<file path="config.mk">
export PLATFORM = ihp-sg13g2
export DESIGN_NAME = alu_op_sequencer
export DESIGN_NICKNAME = d
export VERILOG_FILES = /design/src/rtl/alu_seq_pkg.sv /design/src/rtl/alu_op_sequencer_edge_pulse.sv /design/src/rtl/alu_op_sequencer.sv
export SDC_FILE = /design/constraint.sdc
export NUM_CORES = 1
export LEC_CHECK = 0
export BUFFER_PORTS_ARGS = -buffer_cell sg13g2_buf_2
export CAP_MARGIN = 20
export CORE_ASPECT_RATIO = 1.4
export CORE_MARGIN = 25
export CORE_UTILIZATION = 50
export CTS_BUF_LIST = sg13g2_buf_16
export CTS_CLUSTER_DIAMETER = 30
export DETAILED_ROUTE_END_ITERATION = 7
export HOLD_SLACK_MARGIN = 0.03
export PLACE_DENSITY = 0.92
export SYNTH_ARGS = -nofsm -noshare
export SYNTH_HDL_FRONTEND = slang
export SYNTH_SLANG_ARGS = --single-unit
</file>
<file path="constraint.sdc">
create_clock -name clk -period 1.1 [get_ports clk]
set_clock_uncertainty 0.05 [all_clocks]
set_input_delay 0.055 -clock clk [delete_from_list [all_inputs] [get_ports clk]]
set_output_delay 0.055 -clock clk [all_outputs]
set_load 0.01 [all_outputs]
</file>
<file path="src/rtl/alu_seq_pkg.sv">
`default_nettype none
// ============================================================================
//  Module      : alu_seq_pkg
//  Description : Shared types and constants for the ALU operand sequencer.
//                Covers the state/stage encoding and the default widths.
//  Revision    : 1.0 - initial release
// ============================================================================
package alu_seq_pkg;

    localparam int DEFAULT_DATA_W      = 7;
    localparam int DEFAULT_OP_W        = 2;
    localparam int DEFAULT_FLAG_W      = 5;
    localparam int DEFAULT_EXEC_CYCLES = 2;

    // Stage codes shown on the board LEDs; the FSM state uses the same encoding.
    localparam logic [2:0] STAGE_LOAD_A  = 3'd0;
    localparam logic [2:0] STAGE_LOAD_B  = 3'd1;
    localparam logic [2:0] STAGE_LOAD_OP = 3'd2;
    localparam logic [2:0] STAGE_EXEC    = 3'd3;
    localparam logic [2:0] STAGE_SHOW    = 3'd4;

    typedef enum logic [2:0] {
        LOAD_A  = STAGE_LOAD_A,
        LOAD_B  = STAGE_LOAD_B,
        LOAD_OP = STAGE_LOAD_OP,
        EXEC    = STAGE_EXEC,
        SHOW    = STAGE_SHOW
    } seq_state_t;

endpackage
`default_nettype wire

</file>
<file path="src/rtl/alu_op_sequencer_edge_pulse.sv">
`default_nettype none
// ============================================================================
//  Module      : edge_pulse
//  Description : One-cycle pulse on the rising edge of a debounced level.
//                History register clears to 0 in reset.
//  Revision    : 1.0 - initial release
// ============================================================================
module edge_pulse (
    input  logic clk,
    input  logic reset,
    input  logic level,
    output logic pulse
);

    logic r_prev;

    // Remember last cycle's level so a held button fires only once.
    always_ff @(posedge clk) begin
        if (reset) begin
            r_prev <= 1'b0;
        end else begin
            r_prev <= level;
        end
    end

    assign pulse = level & ~r_prev;

endmodule
`default_nettype wire

</file>
<file path="src/rtl/alu_op_sequencer.sv">
`default_nettype none
// ============================================================================
//  Module      : alu_op_sequencer
//  Description : Three-press operand/opcode entry front end for the board ALU.
//                Holds ALU inputs, waits a settle interval, latches the result
//                and flags, drives the display and stage LEDs, and supports
//                chaining the previous result into operand A.
//  Revision    : 1.0 - initial release
// ============================================================================
module alu_op_sequencer
    import alu_seq_pkg::*;
#(
    parameter int DATA_W      = DEFAULT_DATA_W,
    parameter int OP_W        = DEFAULT_OP_W,
    parameter int FLAG_W      = DEFAULT_FLAG_W,
    parameter int EXEC_CYCLES = DEFAULT_EXEC_CYCLES
) (
    input  logic              clk,
    input  logic              reset,
    input  logic [15:0]       sw,
    input  logic              btn_enter,
    input  logic              btn_clear,
    input  logic              chain_en,
    output logic [DATA_W-1:0] alu_a,
    output logic [DATA_W-1:0] alu_b,
    output logic [OP_W-1:0]   alu_op,
    input  logic [DATA_W:0]   alu_result,
    input  logic [FLAG_W-1:0] alu_flags,
    output logic [DATA_W:0]   result_q,
    output logic [FLAG_W-1:0] flags_q,
    output logic              result_valid,
    output logic              busy,
    output logic [2:0]        stage,
    output logic [DATA_W:0]   disp_value,
    output logic              disp_blank
);

    // Counter only has to hold EXEC_CYCLES-1; keep at least one bit.
    localparam int            CNT_W    = (EXEC_CYCLES > 1) ? $clog2(EXEC_CYCLES) : 1;
    localparam logic [CNT_W-1:0] CNT_LOAD = CNT_W'(EXEC_CYCLES - 1);

    seq_state_t        r_state, w_state_nxt;
    logic [DATA_W-1:0] r_alu_a, w_alu_a_nxt;
    logic [DATA_W-1:0] r_alu_b, w_alu_b_nxt;
    logic [OP_W-1:0]   r_alu_op, w_alu_op_nxt;
    logic [DATA_W:0]   r_result, w_result_nxt;
    logic [FLAG_W-1:0] r_flags, w_flags_nxt;
    logic              r_valid, w_valid_nxt;
    logic [CNT_W-1:0]  r_cnt, w_cnt_nxt;

    logic w_enter_press;
    logic w_clear_press;

    // Upper switches beyond the operand field are not used by this block.
    logic w_unused_sw;
    assign w_unused_sw = ^sw[15:DATA_W];

    edge_pulse u_enter_edge (
        .clk   (clk),
        .reset (reset),
        .level (btn_enter),
        .pulse (w_enter_press)
    );

    edge_pulse u_clear_edge (
        .clk   (clk),
        .reset (reset),
        .level (btn_clear),
        .pulse (w_clear_press)
    );

    // State and datapath registers.
    always_ff @(posedge clk) begin
        if (reset) begin
            r_state  <= LOAD_A;
            r_alu_a  <= '0;
            r_alu_b  <= '0;
            r_alu_op <= '0;
            r_result <= '0;
            r_flags  <= '0;
            r_valid  <= 1'b0;
            r_cnt    <= '0;
        end else begin
            r_state  <= w_state_nxt;
            r_alu_a  <= w_alu_a_nxt;
            r_alu_b  <= w_alu_b_nxt;
            r_alu_op <= w_alu_op_nxt;
            r_result <= w_result_nxt;
            r_flags  <= w_flags_nxt;
            r_valid  <= w_valid_nxt;
            r_cnt    <= w_cnt_nxt;
        end
    end

    // Next-state and datapath updates; clear overrides everything, including EXEC.
    always_comb begin
        w_state_nxt  = r_state;
        w_alu_a_nxt  = r_alu_a;
        w_alu_b_nxt  = r_alu_b;
        w_alu_op_nxt = r_alu_op;
        w_result_nxt = r_result;
        w_flags_nxt  = r_flags;
        w_valid_nxt  = r_valid;
        w_cnt_nxt    = r_cnt;

        if (w_clear_press) begin
            w_state_nxt  = LOAD_A;
            w_alu_a_nxt  = '0;
            w_alu_b_nxt  = '0;
            w_alu_op_nxt = '0;
            w_result_nxt = '0;
            w_flags_nxt  = '0;
            w_valid_nxt  = 1'b0;
            w_cnt_nxt    = '0;
        end else begin
            case (r_state)
                LOAD_A: begin
                    if (w_enter_press) begin
                        w_alu_a_nxt = sw[DATA_W-1:0];
                        w_state_nxt = LOAD_B;
                    end
                end
                LOAD_B: begin
                    if (w_enter_press) begin
                        w_alu_b_nxt = sw[DATA_W-1:0];
                        w_state_nxt = LOAD_OP;
                    end
                end
                LOAD_OP: begin
                    if (w_enter_press) begin
                        w_alu_op_nxt = sw[OP_W-1:0];
                        w_cnt_nxt    = CNT_LOAD;
                        w_state_nxt  = EXEC;
                    end
                end
                EXEC: begin
                    // Enter presses are dropped here while the ALU settles.
                    if (r_cnt == '0) begin
                        w_result_nxt = alu_result;
                        w_flags_nxt  = alu_flags;
                        w_valid_nxt  = 1'b1;
                        w_state_nxt  = SHOW;
                    end else begin
                        w_cnt_nxt = r_cnt - CNT_W'(1);
                    end
                end
                SHOW: begin
                    if (w_enter_press) begin
                        if (chain_en) begin
                            // Result MSB (carry) does not fit an operand.
                            w_alu_a_nxt = r_result[DATA_W-1:0];
                            w_state_nxt = LOAD_B;
                        end else begin
                            w_valid_nxt = 1'b0;
                            w_state_nxt = LOAD_A;
                        end
                    end
                end
                default: begin
                    w_state_nxt = LOAD_A;
                end
            endcase
        end
    end

    // Display source: live switch preview while loading, result in SHOW.
    always_comb begin
        disp_value = '0;
        case (r_state)
            LOAD_A, LOAD_B, LOAD_OP: disp_value = {1'b0, sw[DATA_W-1:0]};
            SHOW:                    disp_value = r_result;
            default:                 disp_value = '0;
        endcase
    end

    assign alu_a        = r_alu_a;
    assign alu_b        = r_alu_b;
    assign alu_op       = r_alu_op;
    assign result_q     = r_result;
    assign flags_q      = r_flags;
    assign result_valid = r_valid;
    assign busy         = (r_state == EXEC);
    assign disp_blank   = (r_state == EXEC);
    assign stage        = r_state;

endmodule
`default_nettype wire

</file>
==> results.toml, run 1 <==
[status]
violations = "negative setup slack"
status = "finished, violations left"

[grt]
antenna_found_initial = 0
track_usage_pct = 6.97
grt_first_pass_wirelength_um = 12600
grt_start_max_net_pins = 9
grt.overflow.total = 0
grt_pass1_vias = 1744

[logic_synthesis]
synth.most_common_cell = "dfrbpq_1"
synth_cell_type_count = 26
synth_top_area_share_pct = 54.4
yosys.area.top_type = "dfrbpq_1"
netlist_instances = 197
yosysSeqAreaShare_pct = 54.4
syn_area_per_cell_um2 = 16.5
synthesis.area_mm2 = 0.00324
yosysWarnings = 1
synth_common_cells = "dfrbpq_1, nand2_1, a21oi_1, nor2_1, inv_1"
synth.area.top_cells = "dfrbpq_1, nand2_1, a21oi_1, mux2_1, nor2_1"
ys_ff_latch = 36
synth_top_flop_cell = "dfrbpq_1"

[cells_and_area]
drive_above_1_share_pct = 27.7
final_cell_area_mm2 = 0.00490
area_growth_pct = 51.1
final_core_util_pct = 80.4
final_nets = 371
diodes = 0
n_fill_cell = 228

[setup_path]
endpoint = "alu_op[1]"
critPathLaunch = "stage[1]"
cp_num_cells = 5
critPathCaptureType = "flop"
path_max_fanout = 8
cp.arrival_ns = 1.08
path_class = "reg -> reg"
cp_slowest_cell = "nor4_1"
cp-start-kind = "flop"
reg2reg_slack_ns = -0.0008
timing.rr.end = "alu_op[1]"
rr_worst_depth = 5
r2r-start = "stage[1]"
worstPathCellList = "inv_1 -> nor4_1 -> buf_1 -> nand2_1 -> a21oi_1"
slowest_delay_ns = 0.24
crit_buf_inv = 2
crit_family = "simple AND/OR/NAND/NOR gates"
crit_required_ns = 1.08

[power]
power_frac_seq_pct = 49.4
combPwrFrac_pct = 6.1
p_per_area_mw_per_mm2 = 750
switching_share_pct = 15.2
leakagePower_nw = 120
p_total_w = 0.00368
ir_drop_mv = 11.5
pwr-share-clk_pct = 44.5
power_switching_w = 0.000561
p_int_w = 0.00312

[die]
die_area_mm2 = 0.0172
die_h_um = 145
coreArea_mm2 = 0.00610
nWellTaps = 0
die_x_um = 118
initial_core_util_pct = 53.2
io_pins = 77
rows = 24

[placed_design]
dpl_cell_area_mm2 = 0.00412
dpl.hpwl_um = 6240
portBuffers = 67
routabilityCongestion = 0.522

[timing]
fin_crit_ns = 1.10
worst_slew_pin_slew_ns = 0.268
slew_headroom_pct = 89.3
hold_slack_ns = 0.0461
setup_viol = 2
fmax_mhz = 908
period_share_pct = 100
timing.final.ws_setup_ns = -0.000807
hold_viol = 0
rsz0062_at_grt = "yes"
report.final.slew_viol_count = 0
fanout_violations = 0
fin_setup_tns_ns = -0.00120

[cts]
path_clk_slew_ns = 0.02
cts_tree = "built"
max-clock-path-buffers = 2
clock-sinks = 36
cts_buffers = 9
htree_levels = 3
clockRootBuffer = "buf_16"
insertion_delay_ns = 0.16

[drt]
viasPerCell = 5.38
initialDrtViolationCount = 149
dr_wl_metal4_um = 528
ant_nets = 0
finalWirelength_um = 8740
route.metal3.wl_um = 3270
wl_metal2_um = 4940
routedWlPerCell_um = 25.8
vias = 1824
firstDrtPassIters = 4
drt_drc_violations_left = 0

[job]
maxCapViolations = 0

[hold_path]
hp-class = "in -> reg"
-- placed cells by master (no fill, tap or decap), types with 6 or more instances in the layout --
cell type,Yosys,layout
buf_2,2,69
tiehi,1,36
nand2_1,35,35
dfrbpq_1,36,33
a21oi_1,25,24
nor2_1,20,19
buf_1,8,18
inv_1,12,16
dlygate4sd3_1,0,16
nand2b_1,10,10
a22oi_1,9,9
buf_16,0,9
mux2_1,8,8
nor3_1,8,8
nor2b_1,6,6
-- through the flow --
stage | setup slack (ns) | cells
finish | -0.000807 | 339
global route | -0.0661 | 339
CTS | 0.000335 | 334
detailed placement | 0.0561 | 304
global placement | 0.103 | 304
floorplan | 0.0490 | 232
-- power by group through the flow --
stage                     clock network, W  registers, W   logic, W
after floorplan                          0       0.00183  0.0000941
after global placement                   0       0.00182   0.000173
after detailed placement                 0       0.00183   0.000176
after CTS                          0.00166       0.00181   0.000214
after global routing               0.00171       0.00182   0.000248
final                              0.00164       0.00182   0.000226
-- cells by family after synthesis --
kind of cell	count (synthesis)	share of synthesized area (%)
buffers and inverters	26	6.99
AOI/OAI and AO/OA	37	11.1
other	1	0.224
DFF	36	54.4
and+or+nand+nor	89	22.8
muxes	8	4.47
-- state kept, by name, summed over array words and instances, names as in the netlist --
name and cells:
alu_b 7, result_q 8, u_clear_edge.r_prev 1, alu_op 2
stage 3, r_cnt 1, result_valid 1, flags_q 5
alu_a 7, u_enter_edge.r_prev 1
-- what timing repair did --
item	in CTS	in global routing
hold endpoints to repair	15	0
setup buffers	1	5
setup endpoints to repair	8	32
pin swaps	0	3
gates cloned	0	0
gates resized for setup	4	8
hold buffers	16	0
-- worst register-to-register path: stages (launching register included) --
cell	delay, ns
dfrbpq_2	0.23
inv_1	0.10
nor4_1	0.24
buf_1	0.19
nand2_1	0.09
a21oi_1	0.07
-- layer usage --
layer	up-vias	global-route usage [%]	share of wire, %
Metal5	-	0	0.092
Metal2	819	20.3	56
Metal3	73	8.90	37
Metal4	2	0	6.0
Metal1	930	-	-
-- how the worst min path moves through the flow --
stage / start / end / cells past startpoint
after global placement: reset / u_clear_edge.r_prev / 2
after detailed placement: reset / u_clear_edge.r_prev / 2
after floorplan: reset / u_clear_edge.r_prev / 1
after global routing: sw[3] / alu_b[3] / 3
after CTS: sw[2] / alu_b[2] / 3
final: sw[6] / alu_b[6] / 3
-- area by class of cell --
type | instances | area [µm²] | share of cell area (%)
flip-flops and latches | 36 | 1770 | 36.1
multi-input cells | 134 | 1260 | 25.7
repair buffers | 108 | 1120 | 22.8
clock buffers | 9 | 408 | 8.33
tie cells | 36 | 261 | 5.33
inverters | 12 | 65.3 | 1.33
clock inverters | 4 | 21.8 | 0.444
No activity file was read; power rests on OpenSTA's default activity.
==> run 2, diff against run 1 <==
- CORE_UTILIZATION: 50 -> 46
- PLACE_DENSITY: 0.92 -> 0.86
- SETUP_SLACK_MARGIN: unset -> 0.3
==> results.toml, run 2 (same netlist as run 1, synthesis figures left out) <==
[status]
status = "finished, violations left"
violations = "negative setup slack"

[timing]
slew_headroom_pct = 91.0
fin_setup_tns_ns = -0.0244
fin_crit_ns = 1.11
timing.final.ws_setup_ns = -0.0147
worst_slew_pin_slew_ns = 0.225
hold_viol = 0
setup_viol = 3
period_share_pct = 101
report.final.slew_viol_count = 0
fanout_violations = 0
rsz0062_at_grt = "yes"
fmax_mhz = 897
hold_slack_ns = 0.0422

[cells_and_area]
n_fill_cell = 209
final_core_util_pct = 82.7
layout_common_cells = "buf_2, tiehi, dfrbpq_1, nand2_1, buf_1"
stdcell_count = 362
drive_above_1_share_pct = 42.0
final_nets = 391
multi_input_area_mm2 = 0.00144
ff_latch_area_mm2 = 0.00177
largest_reg_flops = 8
diodes = 0
area_growth_pct = 68.8
final_common_cell = "buf_2"

[power]
ir_drop_mv = 3.45
combPwrFrac_pct = 7.7
power_switching_w = 0.000621
power_frac_seq_pct = 48.0
pwr-share-clk_pct = 44.2
leakagePower_nw = 134
p_per_area_mw_per_mm2 = 691
p_total_w = 0.00379
p_int_w = 0.00316
switching_share_pct = 16.4

[setup_path]
crit_family = "buffers and inverters"
path_max_fanout = 7
cp_slowest_cell = "dfrbpq_2"
slowest_delay_ns = 0.19
cp.arrival_ns = 1.01
crit_top_cell = "buf_8"
path_class = "reg -> out"
crit_buf_inv = 4
cp-start-kind = "flop"
crit_required_ns = 1.00
worstPathCellList = "buf_8 -> nor2_2 -> and2_2 -> buf_8 -> a22oi_1 -> inv_1 -> buf_2"
critPathCaptureType = "output port"

[die]
io_pins = 77
nWellTaps = 0
die_x_um = 121
die_area_mm2 = 0.0181
rows = 25
initial_core_util_pct = 49.0
coreArea_mm2 = 0.00662
die_h_um = 149

[drt]
drt_drc_violations_left = 0
viasPerCell = 5.39
ant_nets = 0
vias = 1950
finalWirelength_um = 9910
initialDrtViolationCount = 169
firstDrtPassIters = 4
routedWlPerCell_um = 27.4

[placed_design]
dpl.hpwl_um = 6160
portBuffers = 67
place_inst = 302
routabilityCongestion = 0.524

[grt]
track_usage_pct = 7.51
grt_start_max_net_pins = 9
grt_pass1_vias = 1861
antenna_found_initial = 0
grt.overflow.total = 0
grt_first_pass_wirelength_um = 13900

[cts]
clockRootBuffer = "buf_16"
path_clk_slew_ns = 0.02
clock-sinks = 36
htree_levels = 3
cts_tree = "built"
cts_buffers = 9
max-clock-path-buffers = 2
insertion_delay_ns = 0.16

[job]
maxCapViolations = 0

[hold_path]
hp-class = "in -> reg"
run 2: worst paths after layout:
kind	to	slack, ns	startpoint	cells after the start
max	disp_value[5]	-0.01	stage[0]	7
min	alu_b[4]	0.04	sw[4]	3
max reg2reg	alu_b[2]	-0.01	stage[0]	7
min reg2reg	alu_b[0]	0.25	alu_b[0]	2
run 2: per-layer routing:
| metal | global-route usage [%] | routed length [µm] | part of all wire (%) | vias up |
|---|---|---|---|---|
| Metal1 | - | - | - | 971 |
| Metal2 | 21.4 | 5680 | 57 | 866 |
| Metal3 | 9.37 | 3440 | 35 | 113 |
| Metal4 | 0.788 | 789 | 8.0 | 0 |
| Metal5 | 0 | 0 | 0 | - |
run 2: timing repair:
action | 4_1_cts | 5_1_grt
endpoints found under the setup margin | 42 | 44
setup buffers | 19 | 7
pin swaps | 33 | 14
hold endpoints to repair | 17 | 0
hold buffers | 18 | 0
gates resized for setup | 54 | 22
run 2: stage by stage:
stage / area [µm²] / worst slack (ns)
floorplan: 3570 / 0.0775
global placement: 4100 / 0.0478
detailed placement: 4100 / -0.00455
CTS: 5290 / 0.0553
global route: 5480 / -0.0844
finish: 5480 / -0.0147
run 2: area by class of cell:
type,count,share of cell area [%]
Inverter,12,1.29
Tie cell,36,4.77
Clock buffer,9,7.46
Sequential cell,36,32.3
Timing Repair Buffer,128,27.2
Clock inverter,7,0.696
Multi-Input combinational cell,134,26.2
run 2: power by group through the flow:
stage	combinational, W	sequential (W)	clock (W)
2_1_floorplan	0.0000971	0.00183	0
3_3_place_gp	0.000171	0.00183	0
3_5_place_dp	0.000174	0.00183	0
4_1_cts	0.000251	0.00182	0.00168
5_1_grt	0.000315	0.00182	0.00176
6_report	0.000293	0.00182	0.00167
run 2: tightest hold or removal path: stages:
cell and delay [ns]:
buf_2 0.07, nand2_1 0.04, a21oi_1 0.05
==> run 3, diff against run 2 <==
- CTS_BUF_LIST: sg13g2_buf_16 -> unset
- SKIP_CTS_REPAIR_TIMING: unset -> 1
==> results.toml, run 3 (same netlist as run 1, synthesis figures left out) <==
[status]
status = "finished, violations left"
violations = "negative setup slack"

[power]
ir_drop_mv = 4.88
combPwrFrac_pct = 9.9
pwr-share-clk_pct = 23.9
leakagePower_nw = 138
p_per_area_mw_per_mm2 = 540
p_int_w = 0.00228
power_frac_seq_pct = 66.1
switching_share_pct = 16.4
power_switching_w = 0.000450
p_total_w = 0.00273

[setup_path]
endpoint = "result_q[7]"
critPathCaptureType = "flop"
path_max_fanout = 8
rr_worst_depth = 6
crit_required_ns = 1.14
cp-start-kind = "flop"
cp.arrival_ns = 1.18
reg2reg_slack_ns = -0.04
timing.rr.end = "result_q[7]"
r2r-start = "stage[0]"
critPathLaunch = "stage[0]"
path_class = "reg -> reg"

[drt]
finalWirelength_um = 8790
ant_nets = 0
firstDrtPassIters = 4
initialDrtViolationCount = 164
drt_drc_violations_left = 0
routedWlPerCell_um = 23.9
viasPerCell = 5.21
vias = 1918

[grt]
grt.overflow.total = 0
grt_start_max_net_pins = 9
antenna_found_initial = 0
grt_pass1_vias = 1635
track_usage_pct = 5.91
grt_first_pass_wirelength_um = 11100

[die]
coreArea_mm2 = 0.00662
die_h_um = 149
io_pins = 77
nWellTaps = 0
rows = 25
initial_core_util_pct = 49.0
die_area_mm2 = 0.0181
die_x_um = 121

[timing]
worst_slew_pin_slew_ns = 0.184
rsz0062_at_grt = "yes"
fanout_violations = 0
fin_crit_ns = 1.14
report.final.slew_viol_count = 0
setup_viol = 9
period_share_pct = 103
timing.final.ws_setup_ns = -0.0374
hold_viol = 0
fmax_mhz = 879
slew_headroom_pct = 92.7

[cells_and_area]
largest_reg_flops = 8
final_cell_area_mm2 = 0.00506
layout_common_cells = "buf_2, tiehi, nand2_1, dfrbpq_1, buf_1"
drive_above_1_share_pct = 33.7
diodes = 0
final_common_cell = "buf_2"
area_growth_pct = 56.0
final_nets = 397

[placed_design]
portBuffers = 67
routabilityCongestion = 0.524
dpl_cell_area_mm2 = 0.00410
dpl.hpwl_um = 6160

[cts]
insertion_delay_ns = 0.23
htree_levels = 3
clock-sinks = 36
cts_tree = "built"
cts_buffers = 9
path_clk_slew_ns = 0.04
max-clock-path-buffers = 2
clockRootBuffer = "buf_4"

[job]
maxCapViolations = 0

[hold_path]
hp-class = "in -> reg"
[run 3: layer usage]
metal | wire (µm) | track usage, % | up-vias | part of all wire [%]
Metal2 | 4910 | 15.8 | 867 | 56
Metal5 | 0 | 0 | - | 0
Metal1 | - | - | 983 | -
Metal4 | 435 | 0 | 0 | 4.9
Metal3 | 3440 | 8.66 | 68 | 39
[run 3: area by class of cell]
| type | instances | area (µm²) |
|---|---|---|
| tie cells | 36 | 261 |
| multi-input cells | 134 | 1370 |
| flip-flops and latches | 36 | 1770 |
| inverters | 12 | 67.1 |
| clock buffers | 12 | 152 |
| repair buffers | 134 | 1420 |
| fillers | 272 | 1560 |
| clock inverters | 4 | 21.8 |
[run 3: worst min path at each step]
stage | cells past startpoint | endpoint | slack, ns | startpoint
3_3_place_gp | 2 | u_enter_edge.r_prev | 0.14 | reset
4_1_cts | 2 | u_clear_edge.r_prev | -0.11 | reset
6_report | 4 | stage[1] | 0.08 | btn_enter
3_5_place_dp | 2 | u_clear_edge.r_prev | 0.14 | reset
2_1_floorplan | 1 | u_clear_edge.r_prev | 0.06 | reset
5_1_grt | 4 | stage[1] | 0.06 | btn_enter
[run 3: power groups by stage]
stage | Clock [W] | Sequential, W | Combinational [W]
2_1_floorplan | 0 | 0.00183 | 0.0000971
3_3_place_gp | 0 | 0.00183 | 0.000171
3_5_place_dp | 0 | 0.00183 | 0.000174
4_1_cts | 0.000671 | 0.00181 | 0.000175
5_1_grt | 0.000737 | 0.00181 | 0.000295
6_report | 0.000654 | 0.00181 | 0.000271
[run 3: critical path, cell delays in order (launching register included)]
cell and delay, ns:
dfrbpq_2 0.20, buf_2 0.10, nand3b_1 0.18, nor2_2 0.19
buf_8 0.13, nand2_1 0.06, a21oi_1 0.09
[run 3: through the flow]
| step | TNS, ns | utilization [%] | setup WS, ns | std cells | hold WS (ns) |
|---|---|---|---|---|---|
| 5_1_grt | -1.49 | 76.4 | -0.107 | 368 | 0.0643 |
| 3_3_place_gp | 0 | 62.0 | 0.0478 | 302 | 0.135 |
| 2_1_floorplan | 0 | - | 0.0775 | 232 | 0.0578 |
| 4_1_cts | -1.31 | 64.6 | -0.179 | 318 | -0.106 |
| 6_report | -0.132 | 76.4 | -0.0374 | 368 | 0.0779 |
| 3_5_place_dp | -0.00455 | 62.0 | -0.00455 | 302 | 0.142 |
